<file path="src/rtl/instr_fetch_sequencer.sv">
// Instruction fetch sequencer: owns the PC, issues ROM/switch words as one-cycle valid pulses,
// with IDLE/RUN/HALTED control. Optional run-mode breakpoint enabled by FETCH_BREAKPOINT_EN.
module instr_fetch_sequencer #(
  parameter int                   ADDR_W   = 5,
  parameter int                   INSTR_W  = 16,
  parameter int                   TICK_DIV = 100000000,
  parameter logic [INSTR_W-1:0]   NOP_WORD = 16'h8000
) (
  input  logic               clk,
  input  logic               reset,
  input  logic               step,
  input  logic               sw_load,
  input  logic               run_toggle,
  input  logic [INSTR_W-1:0] sw_ins,
  input  logic [INSTR_W-1:0] rom_data,
  input  logic               branch_taken,
  input  logic [ADDR_W-1:0]  branch_target,
  input  logic               halt,
`ifdef FETCH_BREAKPOINT_EN
  input  logic               bp_en,
  input  logic [ADDR_W-1:0]  bp_addr,
  output logic               bp_hit,
`endif
  output logic [ADDR_W-1:0]  rom_addr,
  output logic [ADDR_W-1:0]  pc,
  output logic [INSTR_W-1:0] instr,
  output logic               instr_valid,
  output logic               run_active,
  output logic               halted
);

  localparam logic [1:0] S_IDLE   = 2'd0;
  localparam logic [1:0] S_RUN    = 2'd1;
  localparam logic [1:0] S_HALTED = 2'd2;

  localparam int                TICK_W    = (TICK_DIV > 2) ? $clog2(TICK_DIV) : 1;
  localparam logic [TICK_W-1:0] TICK_LAST = TICK_W'(TICK_DIV - 1);

  logic [1:0]         state_q, state_d;
  logic [ADDR_W-1:0]  pc_q, pc_d;
  logic [INSTR_W-1:0] instr_q, instr_d;
  logic               instr_valid_q, instr_valid_d;
  logic [TICK_W-1:0]  tick_q, tick_d;
  logic               rom_issue, sw_issue, terminal, bp_trip;

`ifdef FETCH_BREAKPOINT_EN
  logic bp_hit_q, bp_hit_d;
  assign bp_trip = bp_en && (pc_q == bp_addr);
  assign bp_hit  = bp_hit_q;
`else
  assign bp_trip = 1'b0;
`endif

  assign terminal = (tick_q == TICK_LAST);

  always_comb begin
    state_d       = state_q;
    pc_d          = pc_q;
    instr_d       = NOP_WORD;
    instr_valid_d = 1'b0;
    tick_d        = tick_q;
    rom_issue     = 1'b0;
    sw_issue      = 1'b0;
`ifdef FETCH_BREAKPOINT_EN
    bp_hit_d      = 1'b0;
`endif

    case (state_q)
      S_IDLE: begin
        tick_d = '0;
        if (run_toggle) begin
          state_d = S_RUN;
        end else if (!instr_valid_q) begin
          if (step)         rom_issue = 1'b1;
          else if (sw_load) sw_issue  = 1'b1;
        end
      end
      S_RUN: begin
        if (run_toggle) begin
          state_d = S_IDLE;
          tick_d  = '0;
        end else if (terminal) begin
          tick_d = '0;
          if (bp_trip) begin
            state_d = S_IDLE;
`ifdef FETCH_BREAKPOINT_EN
            bp_hit_d = 1'b1;
`endif
          end else if (!instr_valid_q) begin
            rom_issue = 1'b1;
          end
        end else begin
          tick_d = tick_q + TICK_W'(1);
        end
      end
      S_HALTED: tick_d = '0;
      default: begin
        state_d = S_IDLE;
        tick_d  = '0;
      end
    endcase

    if (rom_issue) begin
      instr_d       = rom_data;
      instr_valid_d = 1'b1;
      pc_d          = pc_q + ADDR_W'(1);
    end
    if (sw_issue) begin
      instr_d       = sw_ins;
      instr_valid_d = 1'b1;
    end

    // Branch/halt qualify the word currently on instr; a branch beats any increment.
    if (instr_valid_q) begin
      if (branch_taken) pc_d = branch_target;
      if (halt) begin
        state_d = S_HALTED;
        tick_d  = '0;
      end
    end
  end

  always_ff @(posedge clk) begin
    if (reset) begin
      state_q       <= S_IDLE;
      pc_q          <= '0;
      instr_q       <= NOP_WORD;
      instr_valid_q <= 1'b0;
      tick_q        <= '0;
`ifdef FETCH_BREAKPOINT_EN
      bp_hit_q      <= 1'b0;
`endif
    end else begin
      state_q       <= state_d;
      pc_q          <= pc_d;
      instr_q       <= instr_d;
      instr_valid_q <= instr_valid_d;
      tick_q        <= tick_d;
`ifdef FETCH_BREAKPOINT_EN
      bp_hit_q      <= bp_hit_d;
`endif
    end
  end

  assign rom_addr    = pc_q;
  assign pc          = pc_q;
  assign instr       = instr_q;
  assign instr_valid = instr_valid_q;
  assign run_active  = (state_q == S_RUN);
  assign halted      = (state_q == S_HALTED);

endmodule

</file>
<file path="config.mk">
export PLATFORM = ihp-sg13g2
export DESIGN_NAME = instr_fetch_sequencer
export DESIGN_NICKNAME = d
export VERILOG_FILES = /design/src/rtl/instr_fetch_sequencer.sv
export SDC_FILE = /design/constraint.sdc
export NUM_CORES = 1
export LEC_CHECK = 0
export ABC_AREA = 1
export ABC_CLOCK_PERIOD_IN_PS = 1570
export BUFFER_PORTS_ARGS = -buffer_cell sg13g2_buf_4
export CAP_MARGIN = 20
export CORE_MARGIN = 24
export CORE_UTILIZATION = 30
export CTS_CLUSTER_SIZE = 7
export DETAILED_ROUTE_END_ITERATION = 10
export PLACE_DENSITY = 0.49
export SETUP_SLACK_MARGIN = 0.5
export SYNTH_ARGS = -nofsm -noshare
export SYNTH_HDL_FRONTEND = slang
export SYNTH_SLANG_ARGS = --single-unit
</file>
<file path="constraint.sdc">
create_clock -name clk -period 1.57 [get_ports clk]
set_input_delay 0.157 -clock clk [delete_from_list [all_inputs] [get_ports clk]]
set_output_delay 0.157 -clock clk [all_outputs]
set_load 0.005 [all_outputs]
</file>
==> flow_summary.yaml, run 1 <==
run_status:
  status: "finished, violations left"
  violations: "setup timing"
die:
  tap_cells: 0
  io_pins: 73
  core_area_sq_mm: 0.0134
  num_rows: 30
  die_area_sq_mm: 0.0279
  initial_core_util_pct: 31.5
  dieWidth_um: 167
  die_h_um: 167
detailed_routing:
  wl_um: 10000
  drtAntennaViolNets: 0
  first_pass_iters: 4
  via_count: 2228
  drtIter0Drc: 129
  wl_per_cell_um: 20.7
  avgViaCountPerCell: 4.58
  drc: 0
layout:
  layout_common_cells: "buf_4, buf_1, tiehi, dfrbpq_1, nor2_1"
  drive_gt1_share_pct: 36.6
  layout_commonest_cell: "buf_4"
  syn_to_final_growth_pct: 63.3
  num_antenna_cells: 0
  stdcell_area_sq_mm: 0.00693
  nets: 525
global_routing:
  globalRouteOverflowTotal: 0
  grt_first_pass_wirelength_um: 15700
  track_usage_pct: 4.95
  grt_antenna_before_repair: 0
  grt_max_degree: 9
  grt_pass1_vias: 2392
yosys:
  ys_seq_area_share_pct: 58.9
  ys_seq_elements: 51
  syn_area_sq_mm: 0.00424
  synth.distinct_cells: 25
  syn_inst: 261
  avgSynthCellArea_sq_um: 16.2
  ys.warnings.count: 1
placed_design:
  port_buffers: 72
  place_ws_ns: -0.0643
  dp_hpwl_um: 7170
  place_area_sq_mm: 0.00583
  gp_congestion: 0.532
sta:
  fin_crit_ns: 1.81
  worst_pin_slew_ns: 0.166
  max_freq_ghz: 0.553
  skew_ns: 0.00496
  hold_viol_final: 0
  slew_violations: 0
  finalWorstSetupSlack_ns: -0.239
  fin_tns_setup_ns: -2.18
  rsz0062_at_grt: "true"
  slew-limit-headroom_pct: 93.4
  finalCritPeriodShare_pct: 115
  drv_fanout: 0
  setup_viol: 19
power:
  ir_drop_uv: 5280
  p_per_area_mw_per_mm2: 368
  p_leak_nw: 442
clock_network:
  cts_max_level: 3
  cts_sinks: 51
  cts_root_buf: "buf_4"
  cts_tree: "done"
  insertion_delay_ns: 0.24
  cts_made_buffers: 9
  clk_path_buf_depth: 2
  clk_pin_slew_ns: 0.05
setup_path:
  worst-setup-path-type: "register to register"
  required_ns: 1.68
  r2r_slack_ns: -0.24
  crit_top_cell: "buf_1"
  cp_max_fo: 2
  max_stage_delay_ns: 0.20
  reg2reg_from: "tick_q[0]$_SDFF_PP0_"
  crit_start: "tick_q[0]$_SDFF_PP0_"
  path_cells: "nand2_2 > nor3_2 > buf_1 > buf_1 > buf_1 > buf_1 > buf_1 > buf_1 > buf_1 > buf_1 > buf_2 > buf_2 > buf_2 > buf_1 > buf_1 > buf_2 > buf_1 > buf_8 > nor2_2 > nor3_2"
  arrival_ns: 1.92
  crit_slowest_cell: "dfrbpq_2"
  reg2regPathDepth: 20
  crit_path_start_kind: "register"
  crit_path_end: "tick_q[4]$_SDFF_PP0_"
  crit_path_end_kind: "register"
  r2r_end: "tick_q[4]$_SDFF_PP0_"
min_path:
  hold_path_class: "input port to register"
job:
  max_cap_violations: 0
==> synth_stat cells <==
master    number  area, sq um
a21oi_1       12          109
a22oi_1       15          163
and2_1         1         9.07
buf_1         10         72.6
dfrbpq_1      51         2500
inv_1         34          185
inv_2          1         7.26
nand2_1       22          160
nand2_2        1         10.9
nand2b_1       1         9.07
nand2b_2       1         14.5
nand3_1        5         45.4
nand3b_1       1         12.7
nand4_1        3         32.7
nor2_1        50          363
nor2_2         2         21.8
nor2b_1        5         45.4
nor3_1        24          218
nor3_2         5         81.6
nor4_1         1         10.9
o21ai_1        9         81.6
or2_1          1         9.07
tiehi          1         7.26
xnor2_1        2         29.0
xor2_1         3         43.5
==> metal layers <==
layer   track usage (%)  wire length, um  vias to the layer above
Metal5                0                0                        -
Metal4                0              130                        0
Metal3             7.61             4160                       27
Metal2             12.8             5760                      916
Metal1                -                -                     1285
==> worst min-delay path by stage <==
stage                     slack (ns)                  from                endpoint  cells after the start
after floorplan                 0.25  tick_q[0]$_SDFF_PP0_    tick_q[0]$_SDFF_PP0_                      1
after global placement          0.28  tick_q[3]$_SDFF_PP0_    tick_q[3]$_SDFF_PP0_                      2
after detailed placement        0.29  tick_q[3]$_SDFF_PP0_    tick_q[3]$_SDFF_PP0_                      2
after CTS                       0.06                 reset  instr_valid$_SDFF_PP0_                      2
after global routing            0.05                 reset  instr_valid$_SDFF_PP0_                      2
final                           0.07                 reset  instr_valid$_SDFF_PP0_                      2
==> stage by stage <==
| stage | std cells | total power, mW | hold WS, ns | utilization, % |
|---|---|---|---|---|
| finish | 486 | 2.55 | 0.0665 | 51.5 |
| global route | 486 | 2.64 | 0.0450 | 51.5 |
| CTS | 465 | 2.57 | 0.0565 | 49.3 |
| detailed placement | 403 | 2.01 | 0.291 | 43.4 |
| global placement | 403 | 2.01 | 0.282 | 43.4 |
| floorplan | 311 | 1.89 | 0.247 | - |
==> cells by family after synthesis <==
family	count (synthesis)	synth area share, %
other	1	0.171
buffers and inverters	45	6.25
AO/OA/AOI/OAI	36	8.33
AND/OR/NAND/NOR	123	24.6
XOR/XNOR	5	1.71
flip-flops	51	58.9
==> worst max-delay path, delay by kind of cell (launching register included) <==
family | cells | cell delay [ns]
buffers and inverters | 16 | 1.19
DFF | 1 | 0.20
and+or+nand+nor | 4 | 0.30
==> sequential cells by signal, summed over array words and instances, names as in the netlist <==
name         cells
tick_q          27
instr           16
state_q          2
pc               5
instr_valid      1
==> power by group <==
part	internal, mW	switching [mW]	total (mW)
logic	0.133	0.0873	0.220
registers	1.78	0.0120	1.80
clock network	0.236	0.299	0.534
==> area by class of cell <==
cell class / count / area, sq um
repair buffers: 169 / 1940
clock buffers: 11 / 145
tie cells: 51 / 370
clock inverters: 5 / 27.2
inverters: 35 / 223
flip-flops and latches: 51 / 2500
multi-input cells: 164 / 1720
fillers: 824 / 6520
==> repair_timing <==
action / 4_1_cts / 5_1_grt
resized for setup: 59 / 32
pin swaps: 9 / 20
setup endpoints to repair: 49 / 50
hold buffers: 0 / 0
setup buffers: 46 / 21
gates cloned: 0 / 0
Note: power is estimated with default switching activity, not from simulation.
==> run 2: changes to the inputs <==
--- a/config.mk
+++ b/config.mk
@@ -10,11 +10,13 @@
 export BUFFER_PORTS_ARGS = -buffer_cell sg13g2_buf_4
 export CAP_MARGIN = 20
 export CORE_MARGIN = 24
-export CORE_UTILIZATION = 30
+export CORE_UTILIZATION = 35
+export CTS_CLUSTER_DIAMETER = 30
 export CTS_CLUSTER_SIZE = 7
 export DETAILED_ROUTE_END_ITERATION = 10
-export PLACE_DENSITY = 0.49
+export PLACE_DENSITY = 0.56
 export SETUP_SLACK_MARGIN = 0.5
+export SLEW_MARGIN = 30
 export SYNTH_ARGS = -nofsm -noshare
 export SYNTH_HDL_FRONTEND = slang
 export SYNTH_SLANG_ARGS = --single-unit
==> run 2 against run 1 <==
  * The run still ends with setup timing unresolved
  * Final area decreased by 3.6%
  * Worst setup slack improved by 0.21 ns
  * Die area decreased by 10%
  * Combinational power about the same
  * First-iteration DRC count decreased by 43%
  * Sequential share of layout area increased by 1.4 points
  * Cell count decreased by 6.6%
  * Core utilization increased by 5.9 points
  * Clock power decreased by 1%
  * Via count decreased by 5.3%
  * Count of clock-buffer cells in the layout unchanged
  * Critical endpoint is now tick_q[24]$_SDFF_PP0_
==> flow_summary.yaml, run 2 (same netlist as run 1, synthesis figures left out) <==
layout:
  drive_gt1_share_pct: 36.8
  n_fill_cell: 680
  syn_to_final_growth_pct: 57.5
  nets: 493
  num_antenna_cells: 0
  stdcell_area_sq_mm: 0.00668
  largest_register: "tick_q"
  layout_commonest_cell: "buf_4"
  layout_common_cells: "buf_4, tiehi, dfrbpq_1, buf_1, nor2_1"
  largest_reg_flops: 27
global_routing:
  grt_busiest_layer: "Metal2"
  grt_antenna_before_repair: 0
  track_usage_pct: 5.46
  grt_first_pass_wirelength_um: 14800
  grt_max_degree: 9
  use_metal3_pct: 8.38
  use_metal2_pct: 14.1
  grt_util_metal4_pct: 0
  globalRouteOverflowTotal: 0
  grt_pass1_vias: 2265
sta:
  hold_viol_final: 0
  drv_fanout: 0
  skew_ns: 0.00741
  rsz0062_at_grt: "true"
  hold_slack_ns: 0.0722
  finalCritPeriodShare_pct: 102
  max_freq_ghz: 0.624
  finalWorstSetupSlack_ns: -0.0317
  worst_pin_slew_ns: 0.159
  setup_viol: 2
  slew_violations: 0
  slew-limit-headroom_pct: 93.7
  fin_crit_ns: 1.60
die:
  io_pins: 73
  dieWidth_um: 158
  die_h_um: 158
  num_rows: 28
  tap_cells: 0
  die_area_sq_mm: 0.0250
  core_area_sq_mm: 0.0116
  initial_core_util_pct: 36.4
setup_path:
  worst-setup-path-type: "register to register"
  crit_path_start_kind: "register"
  crit_path_end_kind: "register"
  reg2regPathDepth: 13
  max_stage_delay_ns: 0.20
  r2r_end: "tick_q[24]$_SDFF_PP0_"
  required_ns: 1.68
  cp_max_fo: 4
  arrival_ns: 1.71
  reg2reg_from: "tick_q[1]$_SDFF_PP0_"
  crit_slowest_cell: "dfrbpq_2"
  crit_top_cell: "nor3_2"
  path_cells: "nand2_2 > nor3_2 > nand4_1 > buf_2 > nor3_2 > nand4_1 > nor3_2 > nand3_1 > nor2_2 > buf_1 > nand2_2 > xor2_1 > nor2_1"
  r2r_slack_ns: -0.03
clock_network:
  cts_max_level: 3
  cts_tree: "done"
  clk_path_buf_depth: 2
  cts_hold_buf: 0
  cts_sinks: 51
  cts_root_buf: "buf_4"
  insertion_delay_ns: 0.23
  cts_made_buffers: 9
  clk_pin_slew_ns: 0.05
power:
  p_leak_nw: 344
  p_per_area_mw_per_mm2: 381
  p_total_mw: 2.54
  ir_drop_uv: 4580
detailed_routing:
  via_count: 2109
  wl_um: 9320
  first_pass_iters: 4
  drtIter0Drc: 74
  avgViaCountPerCell: 4.65
  drc: 0
  wl_per_cell_um: 20.5
  drtAntennaViolNets: 0
min_path:
  min_to: "state_q[0]$_SDFF_PP0_"
  holdPathStages: 2
  hold_path_class: "input port to register"
  hp-start: "reset"
placed_design:
  gp_congestion: 0.521
  port_buffers: 72
  place_ws_ns: -0.0239
  dp_hpwl_um: 7170
  place_area_sq_mm: 0.00582
job:
  max_cap_violations: 0
run_status:
  status: "finished, violations left"
  violations: "setup timing"
==> run 2: layout make-up <==
cell class / count / area [sq um] / share of cell area (%)
inverters: 35 / 241 / 3.61
flip-flops and latches: 51 / 2510 / 37.5
tie cells: 51 / 370 / 5.54
repair buffers: 137 / 1700 / 25.5
multi-input cells: 164 / 1690 / 25.2
clock inverters: 5 / 27.2 / 0.407
clock buffers: 11 / 145 / 2.17
==> run 2: where the power goes <==
part           switching (mW)  internal [mW]  total, mW
Sequential             0.0123           1.79       1.80
Clock                   0.290          0.235      0.526
Combinational          0.0865          0.132      0.219
Total                   0.389           2.15       2.54
==> run 2: per-stage QoR <==
| stage | cells | utilization (%) | setup TNS, ns |
|---|---|---|---|
| 4_1_cts | 446 | 55.6 | -0.0194 |
| 6_report | 454 | 57.4 | -0.0376 |
| 3_3_place_gp | 401 | 50.0 | 0 |
| 2_1_floorplan | 311 | - | -0.140 |
| 5_1_grt | 454 | 57.4 | -2.93 |
| 3_5_place_dp | 401 | 50.0 | -0.0447 |
==> run 2: timing repair <==
action	in CTS	in global routing
resized for setup	52	29
endpoints found under the setup margin	49	49
pin swaps	14	11
setup buffers	29	8
==> run 2: routing by layer <==
| metal | routed length [um] | vias up |
|---|---|---|
| Metal5 | 0 | - |
| Metal4 | 85 | 0 |
| Metal3 | 3940 | 16 |
| Metal2 | 5290 | 872 |
| Metal1 | - | 1221 |
==> run 2: worst max path at each step <==
| stage | start | end | slack, ns | depth (start not counted) |
|---|---|---|---|---|
| final | tick_q[1]$_SDFF_PP0_ | tick_q[24]$_SDFF_PP0_ | -0.03 | 13 |
| after floorplan | tick_q[1]$_SDFF_PP0_ | tick_q[24]$_SDFF_PP0_ | -0.04 | 11 |
| after detailed placement | tick_q[2]$_SDFF_PP0_ | tick_q[21]$_SDFF_PP0_ | -0.02 | 13 |
| after global placement | tick_q[2]$_SDFF_PP0_ | tick_q[21]$_SDFF_PP0_ | 0.04 | 13 |
| after CTS | tick_q[1]$_SDFF_PP0_ | tick_q[21]$_SDFF_PP0_ | -0.01 | 13 |
| after global routing | tick_q[1]$_SDFF_PP0_ | tick_q[24]$_SDFF_PP0_ | -0.18 | 13 |
==> run 2: worst max-delay path, delay by kind of cell (launching register included) <==
kind	cells	cell delay, ns
xor gates and xnor gates	1	0.10
buffers and inverters	2	0.21
DFF	1	0.20
and+or+nand+nor	10	0.98
==> run 3: changes to the inputs <==
--- a/config.mk
+++ b/config.mk
@@ -15,6 +15,7 @@
 export CTS_CLUSTER_SIZE = 7
 export DETAILED_ROUTE_END_ITERATION = 10
 export PLACE_DENSITY = 0.56
+export RECOVER_POWER = 50
 export SETUP_SLACK_MARGIN = 0.5
 export SLEW_MARGIN = 30
 export SYNTH_ARGS = -nofsm -noshare
==> run 3 against run 2 <==
  * The run still ends with setup timing unresolved
  * Combinational power decreased by 2%
  * Global-route usage unchanged
  * Core utilization decreased by 0.094 points
  * Clock skew about the same
  * Total power decreased by 0.21%
  * Hold slack about the same
  * Sequential power about the same
  * Worst setup slack improved by 0.00091 ns
  * Sequential cell count unchanged
  * Largest cell class unchanged
  * Largest power group unchanged
==> flow_summary.yaml, run 3 (same netlist as run 1, synthesis figures left out) <==
placed_design:
  gp_congestion: 0.521
  place_inst: 401
  dp_hpwl_um: 7170
  place_ws_ns: -0.0239
  place_area_sq_mm: 0.00582
  port_buffers: 72
die:
  core_area_sq_mm: 0.0116
  die_h_um: 158
  num_rows: 28
  initial_core_util_pct: 36.4
  dieWidth_um: 158
  die_area_sq_mm: 0.0250
  io_pins: 73
  tap_cells: 0
sta:
  hold_viol_final: 0
  setup_viol: 2
  worst_pin_slew_ns: 0.163
  slew-limit-headroom_pct: 93.5
  slew_violations: 0
  skew_ns: 0.00740
  drv_fanout: 0
  fin_crit_ns: 1.60
  fin_tns_setup_ns: -0.0358
  rsz0062_at_grt: "true"
  hold_slack_ns: 0.0726
  max_freq_ghz: 0.625
  finalCritPeriodShare_pct: 102
  finalWorstSetupSlack_ns: -0.0308
setup_path:
  path_cells: "nand2_2 > nor3_2 > nand4_1 > buf_2 > nor3_2 > nand4_1 > nor3_2 > nand3_1 > nor2_2 > buf_1 > nand2_2 > xor2_1 > nor2_1"
  required_ns: 1.68
  crit_path_end_kind: "register"
  crit_top_cell: "nor3_2"
  worst-setup-path-type: "register to register"
  crit_slowest_cell: "dfrbpq_2"
  crit_path_start_kind: "register"
  arrival_ns: 1.71
  max_stage_delay_ns: 0.20
  worstPathBufferInverterCount: 2
  path_delay_family: "simple AND/OR/NAND/NOR gates"
  cp_max_fo: 4
layout:
  stdcell_count: 454
  layout_common_cells: "buf_4, tiehi, buf_1, dfrbpq_1, nor2_1"
  layout_commonest_cell: "buf_4"
  largest_reg_flops: 27
  drive_gt1_share_pct: 32.2
  final_util_pct: 57.3
  num_antenna_cells: 0
  stdcell_area_sq_mm: 0.00667
  largest_register: "tick_q"
  syn_to_final_growth_pct: 57.3
  nets: 493
global_routing:
  grt_antenna_before_repair: 0
  grt_pass1_vias: 2265
  grt_first_pass_wirelength_um: 14800
  grt_max_degree: 9
  track_usage_pct: 5.46
  globalRouteOverflowTotal: 0
clock_network:
  cts_sinks: 51
  cts_tree: "done"
  clk_pin_slew_ns: 0.05
  cts_root_buf: "buf_4"
  cts_hold_buf: 0
  insertion_delay_ns: 0.23
  clk_path_buf_depth: 2
  cts_made_buffers: 9
  cts_max_level: 3
detailed_routing:
  drc: 0
  avgViaCountPerCell: 4.67
  first_pass_iters: 4
  drtAntennaViolNets: 0
  via_count: 2118
  wl_um: 9410
  drtIter0Drc: 63
  wl_per_cell_um: 20.7
power:
  p_total_mw: 2.54
  p_leak_nw: 342
  ir_drop_uv: 4600
  clockPowerShare_pct: 20.8
  switching_power_uw: 388
  p_per_area_mw_per_mm2: 380
  p_seq_share_pct: 70.8
  p_int_mw: 2.15
  power_frac_comb_pct: 8.5
  swShare_pct: 15.3
min_path:
  hold_path_class: "input port to register"
run_status:
  violations: "setup timing"
  status: "finished, violations left"
job:
  max_cap_violations: 0
==> run 3: layout make-up <==
class	instances	area, sq um
clock inverter	5	27.2
inverter	35	241
timing repair buffer	137	1690
sequential	51	2510
fill	680	4970
multi-input combinational	164	1680
tie	51	370
clock buffer	11	145
==> run 3: what timing repair did <==
item,4_1_cts,5_1_grt
setup buffers,29,8
pin swaps,14,11
setup endpoints to repair,49,49
gates resized for setup,52,29
==> run 3: layer usage <==
| layer | GRT usage [%] | wire [um] | share of wire [%] |
|---|---|---|---|
| Metal3 | 8.38 | 3990 | 42 |
| Metal4 | 0 | 99 | 1.1 |
| Metal5 | 0 | 0 | 0 |
| Metal2 | 14.1 | 5320 | 57 |
==> run 3: worst paths after layout <==
check                                          start               endpoint  slack [ns]  depth (start not counted)
worst max-delay path            tick_q[1]$_SDFF_PP0_  tick_q[24]$_SDFF_PP0_       -0.03                         13
worst min-delay path                           reset  state_q[0]$_SDFF_PP0_        0.07                          2
worst max register to register  tick_q[1]$_SDFF_PP0_  tick_q[24]$_SDFF_PP0_       -0.03                         13
worst min register to register  tick_q[3]$_SDFF_PP0_   tick_q[3]$_SDFF_PP0_        0.30                          2
==> run 3: power groups by stage <==
stage	clock network (mW)	logic, mW	registers (mW)
finish	0.527	0.214	1.80
global route	0.616	0.236	1.79
CTS	0.556	0.212	1.80
detailed placement	0	0.189	1.82
global placement	0	0.188	1.82
floorplan	0	0.0688	1.82
